**src/rtl/bin_to_bcd.sv**
```systemverilog
// Sequential shift-add-3 (double-dabble) binary-to-BCD converter, one iteration per clock.
// Optional macro BIN_TO_BCD_RESTART_EN: a request while busy aborts and restarts the conversion.
package g;
    typedef logic [11:0] bcd_t;
endpackage

module bin_to_bcd #(
    parameter int unsigned WIDTH  = 8,
    parameter int unsigned DIGITS = 3
) (
    input  logic             sys_clk,
    input  logic             sys_rst_n,
    input  logic             bin_in_en,
    input  logic [WIDTH-1:0] bin_in,
    output g::bcd_t          bcd_out,
    output logic             bcd_out_en,
    output logic             busy_out
);

    localparam int unsigned SW = DIGITS * 4;
    localparam int unsigned CW = $clog2(WIDTH + 1);

    if (SW != $bits(g::bcd_t)) begin : g_bad_digits
        $error("bin_to_bcd: DIGITS*4 must equal the width of g::bcd_t");
    end

    typedef enum logic [1:0] {StIdle, StConv, StDone} state_e;

    state_e           state_q;
    logic [SW-1:0]    scratch_q;
    logic [SW-1:0]    scratch_adj;
    logic [WIDTH-1:0] bin_q;
    logic [CW-1:0]    cnt_q;
    logic             restart;

`ifdef BIN_TO_BCD_RESTART_EN
    assign restart = bin_in_en && (state_q != StIdle);
`else
    assign restart = 1'b0;
`endif

    // Add 3 to every digit >= 5 so the following shift carries correctly into the next digit.
    always_comb begin
        scratch_adj = scratch_q;
        for (int i = 0; i < int'(DIGITS); i++) begin
            if (scratch_q[i*4 +: 4] >= 4'd5) begin
                scratch_adj[i*4 +: 4] = scratch_q[i*4 +: 4] + 4'd3;
            end
        end
    end

    always_ff @(posedge sys_clk or negedge sys_rst_n) begin
        if (!sys_rst_n) begin
            state_q    <= StIdle;
            scratch_q  <= '0;
            bin_q      <= '0;
            cnt_q      <= '0;
            bcd_out    <= '0;
            bcd_out_en <= 1'b0;
            busy_out   <= 1'b0;
        end else begin
            bcd_out_en <= 1'b0;
            if (restart) begin
                bin_q     <= bin_in;
                scratch_q <= '0;
                cnt_q     <= CW'(WIDTH);
                busy_out  <= 1'b1;
                state_q   <= StConv;
            end else begin
                unique case (state_q)
                    StIdle: begin
                        if (bin_in_en) begin
                            bin_q     <= bin_in;
                            scratch_q <= '0;
                            cnt_q     <= CW'(WIDTH);
                            busy_out  <= 1'b1;
                            state_q   <= StConv;
                        end
                    end
                    StConv: begin
                        // Carries out of the top digit are dropped: result is value mod 10**DIGITS.
                        {scratch_q, bin_q} <= {scratch_adj, bin_q} << 1;
                        cnt_q              <= cnt_q - 1'b1;
                        if (cnt_q == CW'(1)) begin
                            state_q <= StDone;
                        end
                    end
                    StDone: begin
                        bcd_out    <= scratch_q;
                        bcd_out_en <= 1'b1;
                        busy_out   <= 1'b0;
                        state_q    <= StIdle;
                    end
                    default: state_q <= StIdle;
                endcase
            end
        end
    end

endmodule

```
**config.mk**
```make
export PLATFORM = ihp-sg13g2
export DESIGN_NAME = bin_to_bcd
export DESIGN_NICKNAME = d
export VERILOG_FILES = /design/src/rtl/bin_to_bcd.sv
export SDC_FILE = /design/constraint.sdc
export NUM_CORES = 1
export LEC_CHECK = 0
export BUFFER_PORTS_ARGS = -buffer_cell sg13g2_buf_4
export CORE_MARGIN = 35
export CORE_UTILIZATION = 56
export DETAILED_ROUTE_END_ITERATION = 16
export GPL_ROUTABILITY_DRIVEN = 0
export PLACE_DENSITY_LB_ADDON = 0.05
export SKIP_CTS_REPAIR_TIMING = 1
export SYNTH_ARGS = -nofsm -noshare
export SYNTH_HDL_FRONTEND = slang
export SYNTH_SLANG_ARGS = --single-unit
```
**constraint.sdc**
```tcl
create_clock -name sys_clk -period 1 [get_ports sys_clk]
set_input_delay 0.1 -clock sys_clk [delete_from_list [all_inputs] [get_ports sys_clk]]
set_output_delay 0.1 -clock sys_clk [all_outputs]
set_load 0.05 [all_outputs]
```
==> summary.md, run 1 <==
| Metric | Value |
|---|---|
| Outcome | `finished, final reports clean` |
| Ys flop type | `dfrbpq_1` |
| Worst R2R Setup Slack | `0.07 ns` |
| Synth cell types | `22` |
| Vias | `1379` |
| Core area | `5481 µm²` |
| Share of layout cells above drive strength 1 | `0.1786` |
| Max IR drop VDD | `12.41 mV` |
| Area share of the largest cell type after synthesis | `0.5931` |
| Slew Viols, Final | `0` |
| WL Metal2 | `2.802 mm` |
| Startpoint class of the critical path | `flip-flop` |
| Setup violators final | `0` |
| Port Buf Inserts | `24` |
| Top cells by area, synth | `dfrbpq_1 (59%), mux2_1 (7.1%), o21ai_1 (6.0%)` |
| Post-DP HPWL | `4.337 mm` |
| Diodes inserted | `0` |
| Crit Path Category | `flip-flop to flip-flop` |
| Routed wire length | `5.564 mm` |
| Vias in the first global route | `1435` |
| Initial drt markers | `137` |
| PD cells | `1503 nW/µm²` |
| Final ANT Viol Nets | `0` |
| Initial Utilization | `0.6028` |
| Post-Syn Area per Cell | `18.56 µm²` |
| Worst EP arrival | `1.02 ns` |
| Worst hold path class | `primary input to async pin` |
| CP Capture Type | `flip-flop` |
| Yosys top cell by area | `dfrbpq_1` |
| Final core occ | `0.7104` |
| Wire length per cell | `24.84 µm` |
| Max-Cap Viols | `0` |
| Post-Place Cell Area | `3758 µm²` |
| Initial antenna violation count | `0` |
| FILL cells | `239` |
| DIE HEIGHT | `146.8 µm` |
| Slew @ Worst Pin | `0.2231 ns` |
| Total Routing Usage GR | `0.03638` |
| Total global routing overflow | `0` |
| Crit-path slowest cell | `dfrbpq_1` |
| Io pins | `25` |
| Synth Register Bits | `40` |
| Worst Setup SP | `state_q[0]$_DFFE_PN0P_` |
| Worst-path cell chain | `nor2b_2 > buf_8 > and2_1 > a21oi_1 > o21ai_1` |
| Overall power | `5.850 mW` |
| Synth warn | `1` |
| Crit path time final | `0.9305 ns` |
| Delay-heaviest family, CP | `simple AND/OR/NAND/NOR gates` |
| Worst r2r dst | `bin_q[7]$_DFFE_PN0P_` |
| Vias per cell | `6.156` |
| Final net count | `237` |
| Crit-path max FO | `8` |
| Clock Sinks | `40` |
| Finished Layout Cells | `224` |
| Die area | `21550 µm²` |
| Tcrit/Tclk final | `0.9305` |
| Clock skew | `0.004793 ns` |
| CTS H-tree depth | `3` |
| P&R area growth vs syn | `17.85%` |
| Inst Count DP | `215` |
| RSZ-0062 raised after global routing | `no` |
| Slew Limit Headroom | `0.9110` |
| Cell row count | `19` |
| Endpoints failing hold | `0` |
| Mapped Area | `3304 µm²` |
| FF-to-FF Start | `state_q[0]$_DFFE_PN0P_` |
| Tap cell instance count | `0` |
| Worst path bufs/invs | `1` |
| Synth top cells by count | `dfrbpq_1 (40), o21ai_1 (22), nand2_1 (15)` |
| Final TNS setup | `0 ns` |
| CTS Buf Count | `9` |
| Drc violations | `0` |
| Synthesized net count | `189` |
| CTS tree | `built` |
| Crit-path max cell delay | `0.24 ns` |
| Required @ worst endpoint | `1.09 ns` |
| Top-count cell post-synth | `dfrbpq_1` |
| Reg clk slew, reported paths | `0.04 ns` |
| FMAX | `1075 MHz` |
| Worst-case reg-to-reg path depth | `5` |
| DRT Pass-1 Iters | `4` |
| DIE WIDTH | `146.8 µm` |
| Clock buffer depth | `2` |
| First-pass GRT wire length | `8.884 mm` |
| Static Leak | `127.2 nW` |
| Largest net degree at the start of global routing | `9` |
| Max-fanout violation count | `0` |
| Final instance area | `3894 µm²` |
| WL Metal4 | `244 µm` |
| Root Driver | `buf_4` |
| Metal3 Routed Length | `2.496 mm` |
| Worst-Skew Late Latency | `0.22 ns` |
| Seq/Total Area, Yosys | `0.5931` |
| Cell count after synthesis | `178` |
## worst max path at each step
| stage | endpoint | slack, ns | depth (start not counted) |
|---|---|---|---|
| floorplan | bcd_out[11]$_DFFE_PN0P_ | 0.13 | 5 |
| global placement | scratch_q[11]$_DFFE_PN0P_ | 0.11 | 5 |
| detailed placement | scratch_q[11]$_DFFE_PN0P_ | 0.06 | 5 |
| CTS | scratch_q[11]$_DFFE_PN0P_ | 0.04 | 5 |
| global route | bin_q[2]$_DFFE_PN0P_ | 0.002 | 6 |
| finish | bin_q[7]$_DFFE_PN0P_ | 0.07 | 5 |
## sequential cells by signal (all words and copies together), names as in the netlist
signal	cells
busy_out	1
state_q	2
bin_q	8
bcd_out	12
scratch_q	12
cnt_q	4
bcd_out_en	1
## metal layers
metal | up-vias | part of all wire | GRT usage
Metal5 | - | 0.0038 | 0
Metal2 | 601 | 0.50 | 0.08803
Metal3 | 43 | 0.45 | 0.06027
Metal4 | 2 | 0.044 | 0
Metal1 | 733 | - | -
## cell families after synthesis
group                  after synthesis  synth area share
AO/OA/AOI/OAI                       48            0.1411
flip-flops                          40            0.5931
AND/OR/NAND/NOR                     55            0.1422
XOR/XNOR                             2          0.008787
buffers and inverters               20           0.04339
multiplexers                        13           0.07140
## layout by cell type, fill, tap and decap left out
cell type and instances:
a21o_1 5, a21oi_1 14, a22oi_1 7, and2_1 7, buf_1 17, buf_2 3
buf_4 34, buf_8 1, dfrbpq_1 40, inv_1 11, mux2_1 13, nand2_1 15
nand2b_1 7, nand2b_2 1, nand3_1 3, nand3b_1 1, nor2_1 7, nor2b_1 2
nor2b_2 1, nor3_1 5, nor4_1 2, o21ai_1 22, or2_1 4, xnor2_1 2
## stage by stage
step | hold WS (ns) | setup slack [ns]
after global placement | 0.2714 | 0.1147
after detailed placement | 0.2830 | 0.06136
after floorplan | 0.1970 | 0.1275
final | 0.08882 | 0.06951
after CTS | 0.08021 | 0.04118
after global routing | 0.07021 | 0.001551
## where the power goes
group / total, mW / internal (mW) / switching (mW)
Combinational: 1.82 / 0.834 / 0.989
Sequential: 3.38 / 3.03 / 0.349
Clock: 0.652 / 0.329 / 0.323
Total: 5.85 / 4.19 / 1.66
## worst reg2reg max path, delay by kind of cell, from the launching register on
family                 cells  stage delay [ns]
buffers and inverters      1             0.13
DFF                        1             0.24
AOI/OAI and AO/OA          2             0.13
and+or+nand+nor            2             0.31
## cell type report
| type | instances | area, µm² | area share |
|---|---|---|---|
| flip-flops and latches | 40 | 1960 | 0.5033 |
| multi-input cells | 118 | 1207 | 0.3099 |
| repair buffers | 46 | 537.1 | 0.1379 |
| clock buffers | 9 | 130.6 | 0.03355 |
| inverters | 11 | 59.88 | 0.01538 |
Note: power is estimated with default switching activity, not from simulation.
==> run 2, diff against run 1 <==
- BUFFER_PORTS_ARGS: -buffer_cell sg13g2_buf_4 -> -buffer_cell sg13g2_buf_2
- CELL_PAD_IN_SITES_DETAIL_PLACEMENT: default -> 1
- CELL_PAD_IN_SITES_GLOBAL_PLACEMENT: default -> 2
- CORE_UTILIZATION: 56 -> 39
- GPL_ROUTABILITY_DRIVEN: 0 -> 1
==> summary.md, run 2 (same netlist as run 1, synthesis figures left out) <==
| Metric | Value |
|---|---|
| DIE HEIGHT | `162.0 µm (was 146.8 µm)` |
| Initial antenna violation count | `0 (unchanged)` |
| DRT Pass-1 Iters | `4 (unchanged)` |
| Share of layout cells above drive strength 1 | `0.2009 (was 0.1786)` |
| Slew @ Worst Pin | `0.1980 ns (was 0.2231 ns)` |
| Final core occ | `0.4769 (was 0.7104)` |
| Total Routing Usage GR | `0.03282 (was 0.03638)` |
| Most frequent standard cell in the layout excluding fill and tap cells | `dfrbpq_1 (unchanged)` |
| Biggest regs | `bcd_out (12), scratch_q (12), bin_q (8) (unchanged)` |
| Logic pwr share | `0.304 (was 0.312)` |
| Sequential Power Share | `0.580 (was 0.577)` |
| Worst EP arrival | `1.02 ns (about the same)` |
| Slew Viols, Final | `0 (unchanged)` |
| Max-Cap Viols | `0 (unchanged)` |
| Reg clk slew, reported paths | `0.04 ns (about the same)` |
| PD cells | `1529 nW/µm² (was 1503 nW/µm²)` |
| Outcome | `finished, final reports clean (unchanged)` |
| Crit path time final | `0.9279 ns (was 0.9305 ns)` |
| Crit-path max FO | `8 (unchanged)` |
| Final net count | `242 (was 237)` |
| Worst hold path class | `primary input to flip-flop (was primary input to async pin)` |
| Worst R2R Setup Slack | `0.07 ns (about the same)` |
| Tap cell instance count | `0 (unchanged)` |
| First-pass GRT wire length | `9.633 mm (was 8.884 mm)` |
| Required @ worst endpoint | `1.10 ns (was 1.09 ns)` |
| Tcrit/Tclk final | `0.9279 (was 0.9305)` |
| Overall power | `5.811 mW (was 5.850 mW)` |
| Clock skew | `0.004208 ns (was 0.004793 ns)` |
| Clock power frac | `0.117 (was 0.112)` |
| GPL Wtd Cong | `0.4941` |
| WHS | `0.08862 ns (was 0.08882 ns)` |
| CTS tree | `built (unchanged)` |
| Clock Sinks | `40 (unchanged)` |
| Static Leak | `259.6 nW (was 127.2 nW)` |
| Clock buffer depth | `2 (unchanged)` |
| Most frequent cells in the layout | `dfrbpq_1 (39), buf_2 (32), o21ai_1 (22) (was dfrbpq_1 (40), buf_4 (34), o21ai_1 (22))` |
| Total global routing overflow | `0 (unchanged)` |
| Die area | `26260 µm² (was 21550 µm²)` |
| Endpoints failing hold | `0 (unchanged)` |
| Vias | `1372 (was 1379)` |
| CTS Buf Count | `9 (unchanged)` |
| P_sw | `1.696 mW (was 1.661 mW)` |
| Vias in the first global route | `1465 (was 1435)` |
| Multi-input logic area | `1207 µm² (unchanged)` |
| Initial drt markers | `69 (was 137)` |
| Max-fanout violation count | `0 (unchanged)` |
| CTS H-tree depth | `3 (unchanged)` |
| Routed wire length | `6.205 mm (was 5.564 mm)` |
| Wire length per cell | `27.10 µm (was 24.84 µm)` |
| Crit-path slowest cell | `dfrbpq_1 (unchanged)` |
| P&R area growth vs syn | `15.05% (was 17.85%)` |
| Core area | `7971 µm² (was 5481 µm²)` |
| Slew Limit Headroom | `0.9210 (was 0.9110)` |
| Final TNS setup | `0 ns (unchanged)` |
| Initial Utilization | `0.4145 (was 0.6028)` |
| Setup violators final | `0 (unchanged)` |
| Crit-path max cell delay | `0.23 ns (was 0.24 ns)` |
| Reg area | `1961 µm² (was 1960 µm²)` |
| FILL cells | `544 (was 239)` |
| DIE WIDTH | `162.0 µm (was 146.8 µm)` |
| CP Capture Type | `flip-flop (unchanged)` |
| Worst-Skew Late Latency | `0.22 ns (about the same)` |
| Root Driver | `buf_4 (unchanged)` |
| Most Frequent Cell on Critical Path | `o21ai_1` |
| Port Buf Inserts | `24 (unchanged)` |
| Crit Path Category | `flip-flop to flip-flop (unchanged)` |
| Post-Place Cell Area | `3663 µm² (was 3758 µm²)` |
| Startpoint class of the critical path | `flip-flop (unchanged)` |
| RSZ-0062 raised after global routing | `no (unchanged)` |
| Drc violations | `0 (unchanged)` |
| Vias per cell | `5.991 (was 6.156)` |
| Post-DP HPWL | `4.888 mm (was 4.337 mm)` |
| Max IR drop VDD | `17.56 mV (was 12.41 mV)` |
| Diodes inserted | `0 (unchanged)` |
| Worst-path cell chain | `o21ai_1 > buf_2 > buf_1 > nand2_1 > o21ai_1 (was nor2b_2 > buf_8 > and2_1 > a21oi_1 > o21ai_1)` |
| Final instance area | `3801 µm² (was 3894 µm²)` |
| Cell row count | `23 (was 19)` |
| P_int | `4.116 mW (was 4.189 mW)` |
| Largest net degree at the start of global routing | `9 (unchanged)` |
| Final ANT Viol Nets | `0 (unchanged)` |
| Io pins | `25 (unchanged)` |
| Sw Ratio | `0.2918 (was 0.2839)` |
| FMAX | `1078 MHz (was 1075 MHz)` |
==> run 2: area by class of cell <==
class                   instances  share of cell area
flip-flops and latches         40              0.5160
multi-input cells             118              0.3174
inverters                      11             0.01575
repair buffers                 51              0.1165
clock buffers                   9             0.03437
==> run 2: worst paths after layout <==
kind | endpoint | start | cells past startpoint
max in group asynchronous | bcd_out[8]$_DFFE_PN0P_ | sys_rst_n | 3
min in group asynchronous | bin_q[3]$_DFFE_PN0P_ | sys_rst_n | 1
min | bin_q[7]$_DFFE_PN0P_ | bin_in[7] | 3
min reg2reg | bcd_out[2]$_DFFE_PN0P_ | bcd_out[2]$_DFFE_PN0P_ | 2
max reg2reg | bin_q[6]$_DFFE_PN0P_ | state_q[0]$_DFFE_PN0P_ | 5
max | bin_q[6]$_DFFE_PN0P_ | state_q[0]$_DFFE_PN0P_ | 5
==> run 2: power groups by stage <==
stage	logic (mW)	registers, mW	clock network (mW)
CTS	1.80	3.37	0.701
finish	1.77	3.37	0.677
global route	1.95	3.43	0.755
global placement	1.73	3.37	0
floorplan	0.991	3.59	0
detailed placement	1.79	3.40	0
==> run 2: per-layer routing <==
layer	GRT usage	wire length (µm)	up-vias
Metal1	-	-	744
Metal2	0.07938	3282	616
Metal3	0.05440	2886	12
Metal4	0	35	0
Metal5	0	0	-
==> run 2: worst max-delay path, delay by kind of cell, from the launching register on <==
| kind | cells | cell delay [ns] |
|---|---|---|
| AOI/OAI and AO/OA | 2 | 0.18 |
| buffers and inverters | 2 | 0.31 |
| DFF | 1 | 0.23 |
| and+or+nand+nor | 1 | 0.08 |
==> run 2: stage by stage <==
step           worst slack (ns)  cells
2_1_floorplan            0.1275    178
3_3_place_gp             0.1076    220
3_5_place_dp            0.06591    220
4_1_cts                 0.04493    229
5_1_grt                 0.01515    229
6_report                0.07208    229
==> run 3, diff against run 2 <==
==> constraint.sdc (replaced) <==
create_clock -name sys_clk -period 1 [get_ports sys_clk]
set_input_delay 0.3 -clock sys_clk [delete_from_list [all_inputs] [get_ports sys_clk]]
set_output_delay 0.3 -clock sys_clk [all_outputs]
set_load 0.05 [all_outputs]
==> summary.md, run 3 (same netlist as run 1, synthesis figures left out) <==
| Metric | Value |
|---|---|
| Final net count | `243 (was 242)` |
| P_sw | `1.712 mW (was 1.696 mW)` |
| Post-DP HPWL | `4.850 mm (was 4.888 mm)` |
| Wire length per cell | `27.39 µm (was 27.10 µm)` |
| Worst Hold End | `bin_q[2]$_DFFE_PN0P_ (was bin_q[7]$_DFFE_PN0P_)` |
| Core area | `7971 µm² (unchanged)` |
| Static Leak | `259.4 nW (was 259.6 nW)` |
| GPL Wtd Cong | `0.4905 (was 0.4941)` |
| Die area | `26260 µm² (unchanged)` |
| Cell row count | `23 (unchanged)` |
| DIE WIDTH | `162.0 µm (unchanged)` |
| Crit-path max cell delay | `0.22 ns (was 0.23 ns)` |
| Largest net degree at the start of global routing | `9 (unchanged)` |
| Tap cell instance count | `0 (unchanged)` |
| Final setup margin | `0.07598 ns (was 0.07208 ns)` |
| Share of layout cells above drive strength 1 | `0.1913 (was 0.2009)` |
| Diodes inserted | `0 (unchanged)` |
| Outcome | `finished, final reports clean (unchanged)` |
| Total Routing Usage GR | `0.03316 (was 0.03282)` |
| Max IR drop VDD | `13.85 mV (was 17.56 mV)` |
| Worst r2r dst | `scratch_q[11]$_DFFE_PN0P_ (was bin_q[6]$_DFFE_PN0P_)` |
| Setup Slack @ Placement | `-0.008594 ns (was 0.06591 ns)` |
| Max-Cap Viols | `0 (unchanged)` |
| CTS Buf Count | `9 (unchanged)` |
| Clock skew | `0.004999 ns (was 0.004208 ns)` |
| Clock Sinks | `40 (unchanged)` |
| Final instance area | `3816 µm² (was 3801 µm²)` |
| Reg clk slew, reported paths | `0.04 ns (about the same)` |
| Most Frequent Cell on Critical Path | `o21ai_1 (unchanged)` |
| Initial drt markers | `60 (was 69)` |
| Clock buffer depth | `2 (unchanged)` |
| Slew Viols, Final | `0 (unchanged)` |
| P&R area growth vs syn | `15.49% (was 15.05%)` |
| Worst-Skew Late Latency | `0.22 ns (about the same)` |
| P_int | `4.157 mW (was 4.116 mW)` |
| Worst-case reg-to-reg path depth | `5 (unchanged)` |
| Post-Place Cell Area | `3647 µm² (was 3663 µm²)` |
| CTS H-tree depth | `3 (unchanged)` |
| Vias per cell | `6.222 (was 5.991)` |
| Crit Path Category | `flip-flop to flip-flop (unchanged)` |
| Startpoint class of the critical path | `flip-flop (unchanged)` |
| DRT Pass-1 Iters | `4 (unchanged)` |
| Most frequent cells in the layout | `dfrbpq_1 (39), buf_2 (30), o21ai_1 (22) (was dfrbpq_1 (39), buf_2 (32), o21ai_1 (22))` |
| Worst-path cell chain | `nand2b_1 > buf_2 > nor3_1 > o21ai_1 > o21ai_1 (was o21ai_1 > buf_2 > buf_1 > nand2_1 > o21ai_1)` |
| Final ANT Viol Nets | `0 (unchanged)` |
| Worst hold path class | `primary input to flip-flop (unchanged)` |
| Drc violations | `0 (unchanged)` |
| Crit-path slowest cell | `dfrbpq_2 (was dfrbpq_1)` |
| Logic pwr share | `0.311 (was 0.304)` |
| FILL cells | `533 (was 544)` |
| Total global routing overflow | `0 (unchanged)` |
| RSZ-0062 raised after global routing | `no (unchanged)` |
| Tcrit/Tclk final | `0.9240 (was 0.9279)` |
| First-pass GRT wire length | `9.784 mm (was 9.633 mm)` |
| CP Capture Type | `flip-flop (unchanged)` |
| Hold path cells | `3 (unchanged)` |
| PD cells | `1538 nW/µm² (was 1529 nW/µm²)` |
| Clock power frac | `0.113 (was 0.117)` |
| Worst EP arrival | `1.02 ns (about the same)` |
| FF-to-FF Start | `state_q[1]$_DFFE_PN0P_ (was state_q[0]$_DFFE_PN0P_)` |
| Vias | `1431 (was 1372)` |
| CTS tree | `built (unchanged)` |
| Worst min-delay path startpoint | `bin_in[2] (was bin_in[7])` |
| DIE HEIGHT | `162.0 µm (unchanged)` |
| Required @ worst endpoint | `1.09 ns (was 1.10 ns)` |
| Worst R2R Setup Slack | `0.08 ns (was 0.07 ns)` |
| Routed wire length | `6.300 mm (was 6.205 mm)` |
| Vias in the first global route | `1514 (was 1465)` |
| Endpoints failing hold | `0 (unchanged)` |
| Max-fanout violation count | `0 (unchanged)` |
| FMAX | `1082 MHz (was 1078 MHz)` |
| Most frequent standard cell in the layout excluding fill and tap cells | `dfrbpq_1 (unchanged)` |
| Slew @ Worst Pin | `0.2203 ns (was 0.1980 ns)` |
| WHS | `0.2828 ns (was 0.08862 ns)` |
| Slew Limit Headroom | `0.9121 (was 0.9210)` |
| Sw Ratio | `0.2917 (was 0.2918)` |
| Initial Utilization | `0.4145 (unchanged)` |
| Crit-path max FO | `8 (unchanged)` |
| Port Buf Inserts | `24 (unchanged)` |
| Setup violators final | `0 (unchanged)` |
| Final core occ | `0.4787 (was 0.4769)` |
| Crit path time final | `0.9240 ns (was 0.9279 ns)` |
| Io pins | `25 (unchanged)` |
| Initial antenna violation count | `0 (unchanged)` |
| Sequential Power Share | `0.576 (was 0.580)` |
| Biggest regs | `bcd_out (12), scratch_q (12), bin_q (8) (unchanged)` |
| Root Driver | `buf_4 (unchanged)` |
[run 3: changes by cell type in the layout (fill, tap and decap cells not counted), sizes merged]
| cell | previous run | this run |
|---|---|---|
| buf | 60 | 61 |
[run 3: area by class of cell]
type	instances	area, µm²	area share
Clock buffer	9	130.6	0.03424
Timing Repair Buffer	52	462.7	0.1213
Multi-Input combinational cell	118	1201	0.3148
Inverter	11	59.88	0.01569
Sequential cell	40	1961	0.5140
[run 3: routing by layer]
metal | vias to the layer above | wire [µm] | GRT usage
Metal5 | - | 0 | 0
Metal4 | 0 | 146 | 0
Metal3 | 28 | 3004 | 0.05587
Metal2 | 657 | 3150 | 0.07904
Metal1 | 746 | - | -
[run 3: stage by stage]
step	cells	total power, mW	setup TNS (ns)
2_1_floorplan	178	4.578	0
3_3_place_gp	216	5.113	0
3_5_place_dp	216	5.210	-0.02104
4_1_cts	225	5.889	0
5_1_grt	230	6.210	0
6_report	230	5.869	0
[run 3: critical path, delay by kind of cell, from the launching register on]
kind	cells	cell delay (ns)
and+or+nand+nor	2	0.29
buffers and inverters	1	0.16
DFF	1	0.22
AOI/OAI and AO/OA	2	0.12
[run 3: worst max-delay path by stage]
stage	start	endpoint	slack, ns
2_1_floorplan	state_q[0]$_DFFE_PN0P_	bcd_out[11]$_DFFE_PN0P_	0.13
3_3_place_gp	bin_in_en	scratch_q[5]$_DFFE_PN0P_	0.02
6_report	state_q[1]$_DFFE_PN0P_	scratch_q[11]$_DFFE_PN0P_	0.08
5_1_grt	state_q[0]$_DFFE_PN0P_	bin_q[7]$_DFFE_PN0P_	0.02
3_5_place_dp	bin_in_en	cnt_q[1]$_DFFE_PN0P_	-0.009
4_1_cts	state_q[1]$_DFFE_PN0P_	scratch_q[11]$_DFFE_PN0P_	0.04
[run 3: power groups by stage]
stage	logic (mW)	clock network, mW	registers (mW)
after floorplan	0.991	0	3.59
after global placement	1.74	0	3.38
after detailed placement	1.80	0	3.41
after CTS	1.81	0.694	3.39
after global routing	2.01	0.751	3.45
final	1.83	0.665	3.38
